`config.mk`:
```
export PLATFORM = asap7
export DESIGN_NAME = cen_controller
export DESIGN_NICKNAME = d
export VERILOG_FILES = /design/src/rtl/cen_controller_pkg.sv /design/src/rtl/cen_controller_divider_unit.sv /design/src/rtl/cen_controller.sv
export SDC_FILE = /design/constraint.sdc
export NUM_CORES = 1
export LEC_CHECK = 0
export ABC_AREA = 0
export BUFFER_PORTS_ARGS = -buffer_cell BUFx2_ASAP7_75t_R
export CAP_MARGIN = 25
export CORE_AREA = 1 1 24.4 24.6
export CORNER = WC
export DETAILED_ROUTE_END_ITERATION = 8
export DIE_AREA = 0 0 25.4 25.6
export PLACE_DENSITY = 0.76
export SETUP_SLACK_MARGIN = 40.0
export SYNTH_ARGS = -nofsm -noshare
export SYNTH_HDL_FRONTEND = slang
export SYNTH_SLANG_ARGS = --single-unit
```
`constraint.sdc`:
```
# times in ps, capacitances in fF
create_clock -name clk -period 665 [get_ports clk]
set_clock_uncertainty 5 [all_clocks]
set_input_delay 66.5 -clock clk [delete_from_list [all_inputs] [get_ports clk]]
set_output_delay 66.5 -clock clk [all_outputs]
set_load 0.5 [all_outputs]
```
`src/rtl/cen_controller_pkg.sv`:
```
// Shared defaults and FSM state type for the four-channel frame-averaging controller.
package cen_controller_pkg;

  localparam int N_SAMPLES_DEF = 128;
  localparam int LOG2_N_DEF    = 7;
  localparam int DW_DEF        = 26;
  localparam int AW_DEF        = 40;
  localparam int N_CH          = 4;

  typedef enum logic [2:0] {
    ST_IDLE,
    ST_ACCUM,
    ST_DIVIDE,
    ST_WAIT,
    ST_HOLD
  } state_e;

endpackage

```
`src/rtl/cen_controller_divider_unit.sv`:
```
// Shift-based divider: on enable, registers sum_k >> LOG2_N truncated to DW bits for all channels.
module cen_controller_divider_unit
  import cen_controller_pkg::*;
#(
  parameter int LOG2_N = LOG2_N_DEF,
  parameter int DW     = DW_DEF,
  parameter int AW     = AW_DEF
) (
  input  logic                       clk,
  input  logic                       rst_n,
  input  logic                       en,
  input  logic [N_CH-1:0][AW-1:0]    sum_in,
  output logic [N_CH-1:0][DW-1:0]    mean_out
);

  logic [N_CH-1:0][DW-1:0] mean_d;
  logic [N_CH-1:0][DW-1:0] mean_q;

  // NOTE: every variable written in always_comb gets a default first, so no path leaves it unassigned and no latch is inferred.
  always_comb begin
    mean_d = mean_q;
    if (en) begin
      for (int k = 0; k < N_CH; k++) begin
        mean_d[k] = DW'(sum_in[k] >> LOG2_N);
      end
    end
  end

  // NOTE: sequential state uses non-blocking assignments so all flops update together at the edge.
  always_ff @(posedge clk or negedge rst_n) begin
    if (!rst_n) begin
      mean_q <= '0;
    end else begin
      mean_q <= mean_d;
    end
  end

  assign mean_out = mean_q;

endmodule

```
`src/rtl/cen_controller.sv`:
```
// Frame controller: accumulates N_SAMPLES four-channel sample sets, divides by shift, and holds
// the per-channel means until the consumer accepts them.
module cen_controller
  import cen_controller_pkg::*;
#(
  parameter int N_SAMPLES = N_SAMPLES_DEF,
  parameter int LOG2_N    = LOG2_N_DEF,
  parameter int DW        = DW_DEF,
  parameter int AW        = AW_DEF
) (
  input  logic          clk,
  input  logic          rst_n,
  input  logic          start,
  input  logic          in_valid,
  output logic          in_ready,
  input  logic [DW-1:0] x1,
  input  logic [DW-1:0] x2,
  input  logic [DW-1:0] x3,
  input  logic [DW-1:0] x4,
  output logic          mean_valid,
  input  logic          mean_ready,
  output logic [DW-1:0] mean1,
  output logic [DW-1:0] mean2,
  output logic [DW-1:0] mean3,
  output logic [DW-1:0] mean4,
  output logic          busy,
  output logic          done
);

  localparam int                CNT_W    = LOG2_N + 1;
  localparam logic [CNT_W-1:0]  CNT_LAST = CNT_W'(N_SAMPLES - 1);

  state_e state_q;
  logic   in_ready_q;
  logic   div_en_q;
  logic   mean_valid_q;
  logic   busy_q;

  logic [N_CH-1:0][AW-1:0] sum_d;
  logic [N_CH-1:0][AW-1:0] sum_q;
  logic [CNT_W-1:0]        cnt_d;
  logic [CNT_W-1:0]        cnt_q;
  logic [N_CH-1:0][DW-1:0] x_arr;
  logic [N_CH-1:0][DW-1:0] mean_arr;

  logic accept;
  logic frame_start;
  logic last_accept;
  logic hold_hs;

  assign x_arr       = {x4, x3, x2, x1};
  assign accept      = in_ready_q & in_valid;
  assign frame_start = (state_q == ST_IDLE) & start;
  assign last_accept = accept & (cnt_q == CNT_LAST);
  assign hold_hs     = mean_valid_q & mean_ready;

  always_comb begin
    sum_d = sum_q;
    cnt_d = cnt_q;
    if (frame_start) begin
      sum_d = '0;
      cnt_d = '0;
    end else if (accept) begin
      for (int k = 0; k < N_CH; k++) begin
        sum_d[k] = sum_q[k] + AW'(x_arr[k]);
      end
      cnt_d = cnt_q + 1'b1;
    end
  end

  // NOTE: the sum registers are reset explicitly; an aborted frame must never leak into the next one.
  always_ff @(posedge clk or negedge rst_n) begin
    if (!rst_n) begin
      sum_q <= '0;
      cnt_q <= '0;
    end else begin
      sum_q <= sum_d;
      cnt_q <= cnt_d;
    end
  end

  // Control FSM; outputs are registered alongside the state so they change with it.
  always_ff @(posedge clk or negedge rst_n) begin
    if (!rst_n) begin
      state_q      <= ST_IDLE;
      in_ready_q   <= 1'b0;
      div_en_q     <= 1'b0;
      mean_valid_q <= 1'b0;
      busy_q       <= 1'b0;
    end else begin
      case (state_q)
        ST_IDLE: begin
          if (start) begin
            state_q    <= ST_ACCUM;
            in_ready_q <= 1'b1;
            busy_q     <= 1'b1;
          end
        end
        ST_ACCUM: begin
          if (last_accept) begin
            state_q    <= ST_DIVIDE;
            in_ready_q <= 1'b0;
            div_en_q   <= 1'b1;
          end
        end
        ST_DIVIDE: begin
          state_q  <= ST_WAIT;
          div_en_q <= 1'b0;
        end
        ST_WAIT: begin
          state_q      <= ST_HOLD;
          mean_valid_q <= 1'b1;
        end
        ST_HOLD: begin
          if (mean_ready) begin
            state_q      <= ST_IDLE;
            mean_valid_q <= 1'b0;
            busy_q       <= 1'b0;
          end
        end
        default: begin
          state_q      <= ST_IDLE;
          in_ready_q   <= 1'b0;
          div_en_q     <= 1'b0;
          mean_valid_q <= 1'b0;
          busy_q       <= 1'b0;
        end
      endcase
    end
  end

  cen_controller_divider_unit #(
    .LOG2_N (LOG2_N),
    .DW     (DW),
    .AW     (AW)
  ) u_divider (
    .clk      (clk),
    .rst_n    (rst_n),
    .en       (div_en_q),
    .sum_in   (sum_q),
    .mean_out (mean_arr)
  );

  assign in_ready   = in_ready_q;
  assign mean_valid = mean_valid_q;
  assign busy       = busy_q;
  assign done       = hold_hs;
  assign mean1      = mean_arr[0];
  assign mean2      = mean_arr[1];
  assign mean3      = mean_arr[2];
  assign mean4      = mean_arr[3];

endmodule

```
==> impl_results.md, run 1 <==
- P&R area growth vs syn: 12.6%
- Leakage: 3550 nW
- Via density: 7.65
- Sw Ratio: ~40%
- Slew Limit Headroom: 32.0%
- Die X: between 20 and 30 um
- Max incr delay on CP: 87 ps
- Skew-Pair Late Insertion Delay: roughly 130 ps
- Top delay family on crit path: compound AO/OA/AOI/OAI gates
- IO Port Bufs: between 200 and 250
- Post-synthesis adder-cell area fraction: 2.35%
- Status: finished clean
- DR WL/cell: around 2.2 um
- Final HPWL DP: just under 5000 um
- Worst hold margin: 7.73 ps
- Setup crit start kind: flop
- Async set or reset register ratio after synthesis: between 90% and 100%
- Global-route wire length before repair: roughly 10,000 um
- Critical path class: flop to flop
- XOR/XNOR share of the synthesized area: between 10% and 20%
- Fmax achieved: about 1600 MHz
- Area after DPL: 324 um2
- Synth cell types: 45
- Vias in the first global route: 20,500
- Die height: 25.6 um
- Layout cell share with drive strength beyond 1: 40.5%
- Pre-Repair DR Iteration Count: 4
- Area leader, netlist: DFFASRHQNx1
- Final hold viol count: 0
- Largest net degree at the start of global routing: 70
- Largest family of logic cells by synthesized area: simple AND/OR/NAND/NOR gates
- Clock-pin slew on the worst setup and hold paths: 20 ps
- PD cells: 6390 mW/mm2
- Flop pwr share: 24.1%
- Mapped Cells: around 2,300
- Tot GR Track Use: 11.9%
- Clock root buffer: BUFx8
- Setup TNS: 0 ps
- Fillers: about 2,900
- Critical Path RT: 756 ps
- DR DRC count: 0
- Initial core utilization: 54.1%
- CORE AREA: 548 um2
- Total wire length: 6510 um
- Design area: 334 um2
- RSZ-0062 raised after global routing: true
- Max Buffers Root-to-Sink: 3
- Final setup fails: 0
- Synth Flop Type: DFFASRHQNx1
- Site Rows: between 80 and 90
- I/O pin count: between 200 and 250
- Fin crit period: 622 ps
- Crit Path Max Fanout: 4
- Post-route ant nets: 0
- Combinational share of power: approximately 62%
- Internal power: 1.28 mW
- Mapped Area: 297 um2
- Max-slew violation count: 0
- Peak supply drop: 2350 uV
- Die area: 650 um2
- Yosys reg bits: 251
- Clock Sinks: 251
- H-Tree Depth: 1
- Yosys warnings: 1
- MaxCap Viol Count: 0
- CP max stage cell: DFFASRHQNx1
- Grt ovf: 0
- Vias: roughly 22,000
- WP buf/inv: 2
- Arr. time, crit path: 712 ps
- Fin nets: 2,852
- Average size of a mapped cell: 0.129 um2
- CP Cell Sequence: INVx1 > AND2x2 > FAx1 > INVx1 > MAJx2 > MAJx2 > AO22x2 > AO21x2 > AO32x1 > XOR2x2 > AND4x1 > AO21x1
- Post-synth top area share: 32.1%
- Seq/Total Area, Yosys: between 30% and 40%
- Starting DRT DRC Count: 483
- GP Congestion: 0.584
- Tcrit/Tclk final: about 93%
- Ant diodes: 0
- Total CTS buffers: 18
- Psw: 846 uW
- CTS tree: built
- Largest cells by area after synthesis: DFFASRHQNx1 32%, XNOR2x2 9.1%, AND2x2 6.7%
- Worst-Margin Slew: 218 ps
- Final Power: 2.13 mW
- Simple-gate area share of the yosys netlist: 25.0%
- Clock power share: between 10% and 20%
- CP endpoint kind: flop
- Compound-cell area share of the yosys netlist: 23.6%
- Hold Crit Class: input port to flop
metrics by stage:
step                worst slack [ps]  utilization [%]  cells
finish                          43.4             60.9   2925
global route                    25.4             60.9   2925
CTS                             40.5             60.7   2912
floorplan                       36.2                -   2543
detailed placement              30.2             59.2   2868
global placement                38.5             59.2   2868
placed cells by master (no fill, tap or decap), types with 47 or more instances in the layout:
cell type    count
OR2x2           55
OA211x2         66
OR3x1           87
XNOR2x2        168
DFFASRHQNx1    251
OAI21x1         68
AND2x2         226
INVx1          299
TIEHIx1        251
OA21x2         177
AND3x1         121
NAND2x1        209
BUFx2          249
MAJx2           47
AO21x1         103
power groups by stage:
stage	Sequential [mW]	Clock [mW]	Combinational, mW
3_5_place_dp	0.519	0	1.29
6_report	0.514	0.305	1.32
5_1_grt	0.522	0.320	1.37
3_3_place_gp	0.515	0	1.27
2_1_floorplan	0.505	0	1.16
4_1_cts	0.514	0.309	1.30
worst paths after layout:
check | from | endpoint | slack, ps | cells after the start
setup / recovery | sum_q[120] | sum_q[140] | 43 | 12
hold / removal | x3[23] | sum_q[103] | 8 | 4
setup reg to reg | sum_q[120] | sum_q[140] | 43 | 12
hold reg to reg | mean_valid | mean_valid | 79 | 1
max in group asynchronous | rst_n | u_divider.mean_out[82] | 562 | 3
min in group asynchronous | rst_n | u_divider.mean_out[37] | 16 | 3
per-layer routing:
| metal | global-route usage (%) | wire, um |
|---|---|---|
| M5 | 2.34 | 203 |
| M2 | 27.7 | 2330 |
| M4 | 2.44 | 686 |
| M3 | 25.3 | 3290 |
| M7 | 0 | 0 |
| M6 | 0 | 0 |
cell families after synthesis:
| family | Yosys count |
|---|---|
| flops | 251 |
| xor+xnor | 187 |
| fa+ha+maj | 51 |
| simple gates | 813 |
| other cells | 1 |
| compound gates | 592 |
| buf+inv | 398 |
Yosys cell counts, drive strengths merged (23+ instances only):
cell / number
INV: 308
DFFASRHQN: 251
AND2: 227
NAND2: 209
OA21: 177
XNOR2: 172
AND3: 122
AO21: 105
BUF: 90
OR3: 87
OAI21: 68
OA211: 66
OR2: 55
MAJ: 47
AND4: 41
AOI21: 41
AO22: 31
OR4: 23
sequential cells by signal (all words and copies together), names as in the netlist:
| name | cells |
|---|---|
| mean_valid | 1 |
| state_q | 3 |
| u_divider.mean_out | 104 |
| cnt_q | 8 |
| div_en_q | 1 |
| busy | 1 |
| sum_q | 132 |
| in_ready | 1 |
worst min-delay path, cell delays in order:
cell     delay [ps]
BUFx2            32
NOR3x1           25
NOR3x1           22
OAI21x1          14
what timing repair did:
| item | in CTS | in global routing |
|---|---|---|
| setup buffers | 3 | 13 |
| gates cloned | 0 | 0 |
| hold buffers | 9 | 0 |
| endpoints found under the hold margin | 77 | 0 |
| endpoints found under the setup margin | 5 | 15 |
| pin swaps | 1 | 21 |
cell type report:
cell class,instances,area (um2),share of cell area [%]
Clock buffer,26,6.79,2.03
Clock inverter,6,0.554,0.166
Inverter,308,13.6,4.07
Multi-Input combinational cell,1643,181,54.3
Sequential cell,251,95.1,28.5
Tap cell,174,5.07,1.52
Tie cell,251,11.0,3.29
Timing Repair Buffer,266,20.4,6.12
Power figures use the tool's default switching activity.
==> run 2: changes to the inputs <==
--- a/config.mk
+++ b/config.mk
@@ -8,11 +8,11 @@
 export ABC_AREA = 0
 export BUFFER_PORTS_ARGS = -buffer_cell BUFx2_ASAP7_75t_R
 export CAP_MARGIN = 25
-export CORE_AREA = 1 1 24.4 24.6
+export CORE_AREA = 1 1 25.5 25.7
 export CORNER = WC
 export DETAILED_ROUTE_END_ITERATION = 8
-export DIE_AREA = 0 0 25.4 25.6
-export PLACE_DENSITY = 0.76
+export DIE_AREA = 0 0 26.5 26.7
+export PLACE_DENSITY = 0.7
 export SETUP_SLACK_MARGIN = 40.0
 export SYNTH_ARGS = -nofsm -noshare
 export SYNTH_HDL_FRONTEND = slang
==> run 2 against run 1 <==
Clock power is essentially flat. Critical path depth is the same. Register-to-register slack gained 6 ps.
==> impl_results.md, run 2 (synthesized netlist as in run 1, its figures left out) <==
- Status: finished clean
- R2R cell count: 12
- Setup TNS: 0 ps
- DR DRC count: 0
- Die height: 26.7 um
- Die area: 708 um2
- Worst setup margin: 49.0 ps
- Worst-Margin Slew: 235 ps
- Site Rows: 91
- Max incr delay on CP: 89 ps
- GP Congestion: 0.598
- Final hold viol count: 0
- P&R area growth vs syn: 12.7%
- Die X: ~27 um
- Critical path class: flop to flop
- Crit Path Max Fanout: 4
- FF/Latch Area: 95.1 um2
- DR WL/cell: ~2.3 um
- H-Tree Depth: 1
- CP endpoint kind: flop
- Vias in the first global route: 20,500
- Fin crit period: 616 ps
- Fillers: 3,276
- Tcrit/Tclk final: 92.6%
- Vias: 22,300
- Leakage: 3550 nW
- CTS tree: built
- Area after DPL: 325 um2
- Clock Sinks: 251
- Final setup fails: 0
- Largest net degree at the start of global routing: about 110
- I/O pin count: 217
- Skew-Pair Late Insertion Delay: roughly 130 ps
- CP max stage cell: DFFASRHQNx1
- Tot GR Track Use: 11.1%
- Non-filler instance count after layout: 2,935
- Final core occ: approximately 56%
- Post-route ant nets: 0
- Stages on worst setup path: 12
- Fin nets: 2,856
- Critical Path RT: 754 ps
- Final HPWL DP: 5070 um
- Commonest non-fill, non-tap cells in the layout: 299 x INVx1, 254 x BUFx2, 251 x DFFASRHQNx1, 251 x TIEHIx1, 226 x AND2x2
- Clock root buffer: BUFx8
- Global-route wire length before repair: 10,400 um
- Pre-CTS setup slack: around 21 ps
- CORE AREA: 601 um2
- Starting DRT DRC Count: about 460
- Top delay family on crit path: compound AO/OA/AOI/OAI gates
- Clock-pin slew on the worst setup and hold paths: 21 ps
- Footprint of the multi-input gates: 181 um2
- WP buf/inv: 2
- Grt ovf: 0
- Via density: between 7 and 8
- Ant diodes: 0
- Total wire length: 6700 um
- Most common cell after layout, fill and taps aside: INVx1
- Initial core utilization: about half
- Arr. time, crit path: 705 ps
- Peak supply drop: 2340 uV
- Layout cell share with drive strength beyond 1: a little over 40%
- Fmax achieved: 1620 MHz
- Max reg flops: 132
- Hold Crit Class: input port to flop
- Slew Limit Headroom: around a quarter
- Max-slew violation count: 0
- Design area: 334 um2
- Cell Count Post-Placement: 2,877
- Total CTS buffers: 18
- MaxCap Viol Count: 0
- IO Port Bufs: 216
- RSZ-0062 raised after global routing: true
- Most flop-heavy register: sum_q
- CP Cell Sequence: INVx1 > AND2x2 > FAx1 > INVx1 > MAJx2 > MAJx2 > AO22x2 > AO21x2 > AO32x1 > XOR2x2 > AND4x1 > AO21x1
- Pre-Repair DR Iteration Count: 4
- Max Buffers Root-to-Sink: 3
- PD cells: 6400 mW/mm2
- Hold Crit Depth: 4
- Setup crit start kind: flop
## run 2: cell types whose count changed in the layout (fill, tap and decap cells not counted), sizes merged
cell / change
BUF: +5
INV: -3
## run 2: stage by stage
step,hold WS [ps],power [mW]
3_3_place_gp,78.5,1.79
6_report,9.20,2.14
2_1_floorplan,33.3,1.67
5_1_grt,6.01,2.22
4_1_cts,2.59,2.12
3_5_place_dp,77.8,1.81
## run 2: repair_timing
item                                    in CTS  in global routing
pin swaps                                    2                 22
setup buffers                                6                 13
hold buffers                                 9                  0
endpoints found under the setup margin      11                  9
hold endpoints to repair                    78                  0
## run 2: metal layers
layer	vias to the layer above	GRT usage [%]	wire length [um]
M4	173	2.37	602
M3	1165	23.2	3320
M2	12500	26.2	2550
M5	0	2.34	229
M1	8410	-	-
M7	-	0	0
M6	0	0	0
## run 2: worst min-delay path, cell delays in order
cell and delay [ps]:
BUFx2 32, AOI211x1 25, OAI21x1 22, AOI21x1 15
## run 2: where the power goes
group          switching [mW]  total [mW]  internal [mW]  leakage, nW
clock                   0.132       0.306          0.173          154
combinational           0.605        1.32          0.712         2870
sequential              0.108       0.514          0.405          526
total                   0.845        2.14           1.29         3550
## run 2: final timing paths
check | from | to | slack [ps]
max in group asynchronous | rst_n | sum_q[91] | 560
worst min-delay path | x3[21] | sum_q[101] | 9
min in group asynchronous | rst_n | u_divider.mean_out[58] | 24
worst max-delay path | sum_q[120] | sum_q[140] | 49
worst max register to register | sum_q[120] | sum_q[140] | 49
worst min register to register | mean_valid | mean_valid | 79
## run 2: final cells by class
cell class,count,share of cell area [%]
Timing Repair Buffer,270,6.15
Inverter,308,4.07
Multi-Input combinational cell,1643,54.3
Tap cell,182,1.59
Clock buffer,27,2.10
Sequential cell,251,28.5
Clock inverter,3,0.0872
Tie cell,251,3.28
==> run 3: changes to the inputs <==
--- a/config.mk
+++ b/config.mk
@@ -8,11 +8,11 @@
 export ABC_AREA = 0
 export BUFFER_PORTS_ARGS = -buffer_cell BUFx2_ASAP7_75t_R
 export CAP_MARGIN = 25
-export CORE_AREA = 1 1 25.5 25.7
+export CORE_AREA = 1.5 1.5 27.3 27.5
 export CORNER = WC
 export DETAILED_ROUTE_END_ITERATION = 8
-export DIE_AREA = 0 0 26.5 26.7
-export PLACE_DENSITY = 0.7
+export DIE_AREA = 0 0 28.8 29
+export MAX_ROUTING_LAYER = M5
 export SETUP_SLACK_MARGIN = 40.0
 export SYNTH_ARGS = -nofsm -noshare
 export SYNTH_HDL_FRONTEND = slang
==> run 3 against run 2 <==
Final cell count is 1.9% higher. Worst setup slack better by 1.4 ps. Power is 0.27% lower. Largest cell class unchanged. Largest power group unchanged.
==> impl_results.md, run 3 (synthesized netlist as in run 1, its figures left out) <==
- Status: finished clean
- Max Buffers Root-to-Sink: 3
- I/O pin count: 217
- Max reg flops: 132
- Clock root buffer: BUFx8
- Fmax achieved: 1630 MHz
- Fin crit period: 615 ps
- Clock-pin slew on the worst setup and hold paths: approximately 22 ps
- Final hold viol count: 0
- Most flop-heavy register: sum_q
- Ant diodes: 0
- Worst R2R Setup Slack: 50 ps
- Worst setup margin: 50.4 ps
- Psw: 845 uW
- Via density: 7.43
- Setup TNS: 0 ps
- Global-route wire length before repair: 10,700 um
- Post-route ant nets: 0
- Final setup fails: 0
- Hold Crit Class: input port to flop
- Setup crit start kind: flop
- H-Tree Depth: 1
- Flop pwr share: 24.1%
- R2R cell count: 12
- Clock power share: 14.1%
- Skew-Pair Late Insertion Delay: 127 ps
- GP Congestion: 0.646
- CORE AREA: 661 um2
- Vias in the first global route: roughly 20,000
- Final Power: 2.13 mW
- Tot GR Track Use: 12.7%
- Crit Path Max Fanout: 4
- Peak supply drop: 2460 uV
- Combinational share of power: 61.8%
- CTS tree: built
- Arr. time, crit path: 706 ps
- Worst hold margin: a little under 7 ps
- Worst R2R End: sum_q[140]
- Slew Limit Headroom: 21.7%
- Initial core utilization: between 40% and 50%
- Grt ovf: 0
- Final HPWL DP: 5300 um
- Total wire length: around 7000 um
- Hold path endpoint: mean_valid
- RSZ-0062 raised after global routing: true
- Clock Sinks: 251
- Pre-CTS setup slack: 18.8 ps
- MaxCap Viol Count: 0
- DR WL/cell: 2.33 um
- Worst-Margin Slew: 251 ps
- Starting DRT DRC Count: 539
- Sw Ratio: 39.6%
- Most common cell after layout, fill and taps aside: INVx1
- Largest net degree at the start of global routing: 83
- Commonest non-fill, non-tap cells in the layout: 299 x INVx1, 257 x BUFx2, 251 x DFFASRHQNx1, 251 x TIEHIx1, 226 x AND2x2
- Die X: between 20 and 30 um
- Pre-Repair DR Iteration Count: 4
- Hold Crit Start: mean_ready
- Die area: between 800 and 900 um2
- Critical path class: flop to flop
- DR DRC count: 0
- P&R area growth vs syn: 13.2%
- Die height: 29 um
- Hold Crit Depth: 4
- Layout cell share with drive strength beyond 1: 40.6%
- Total CTS buffers: 18
- Critical Path RT: 757 ps
- Final core occ: 50.8%
- Leakage: 3550 nW
- Tcrit/Tclk final: 92.4%
- Vias: 22,200
- Internal power: 1.28 mW
- Fin nets: approximately 2,900
- IO Port Bufs: 216
- PD cells: approximately 6400 mW/mm2
- Max-slew violation count: 0
- Reg-to-reg startpoint: sum_q[120]
- Site Rows: 95
- CP endpoint kind: flop
## run 3: cell types whose count changed in the layout (fill, tap and decap cells not counted), sizes merged
cell | before | now
INV | 311 | 312
## run 3: worst max path at each step
stage                          start          to  slack [ps]
after floorplan            sum_q[80]  sum_q[100]          36
after global placement     sum_q[80]  sum_q[100]          31
after detailed placement   sum_q[80]  sum_q[102]          19
after CTS                 sum_q[120]  sum_q[140]          40
after global routing      sum_q[120]  sum_q[140]          32
final                     sum_q[120]  sum_q[140]          50
## run 3: worst max-delay path: stages (launching register included)
cell         delay [ps]
DFFASRHQNx1          87
INVx1                19
AND2x2               36
FAx1                 38
INVx1                31
MAJx2                51
MAJx2                46
AO22x2               47
AO21x2               48
AO32x1               49
XOR2x2               55
AND4x1               46
AO21x1               25
## run 3: routing by layer
metal  vias to the layer above  routed length, um  GRT usage (%)
M6                           0                  0              -
M3                        1039               3410           20.2
M4                         176                536           1.98
M7                           -                  0              -
M2                       12600               2770           23.0
M1                        8408                  -              -
M5                           0                253           2.23
## run 3: power groups by stage
| stage | clock network, mW | logic (mW) | registers (mW) |
|---|---|---|---|
| after global routing | 0.319 | 1.38 | 0.522 |
| after floorplan | 0 | 1.16 | 0.505 |
| after global placement | 0 | 1.28 | 0.517 |
| final | 0.301 | 1.32 | 0.513 |
| after CTS | 0.307 | 1.31 | 0.514 |
| after detailed placement | 0 | 1.30 | 0.519 |
## run 3: final cells by class
cell class                 count  area (um2)
tie                          251        11.0
sequential                   251        95.1
clock inverter                 4       0.335
multi-input combinational   1643         181
tap                          238        6.94
inverter                     308        13.6
clock buffer                  27        6.81
fill                        3638         325
timing repair buffer         270        20.6
## run 3: through the flow
| stage | cell area, um2 | cells |
|---|---|---|
| floorplan | 308 | 2543 |
| global placement | 326 | 2933 |
| detailed placement | 326 | 2933 |
| CTS | 335 | 2980 |
| global route | 336 | 2992 |
| finish | 336 | 2992 |
## run 3: what timing repair did
| action | 4_1_cts | 5_1_grt |
|---|---|---|
| endpoints found under the hold margin | 65 | 0 |
| endpoints found under the setup margin | 10 | 13 |
| hold buffers | 9 | 0 |
| setup buffers | 7 | 12 |
| pin swaps | 4 | 16 |
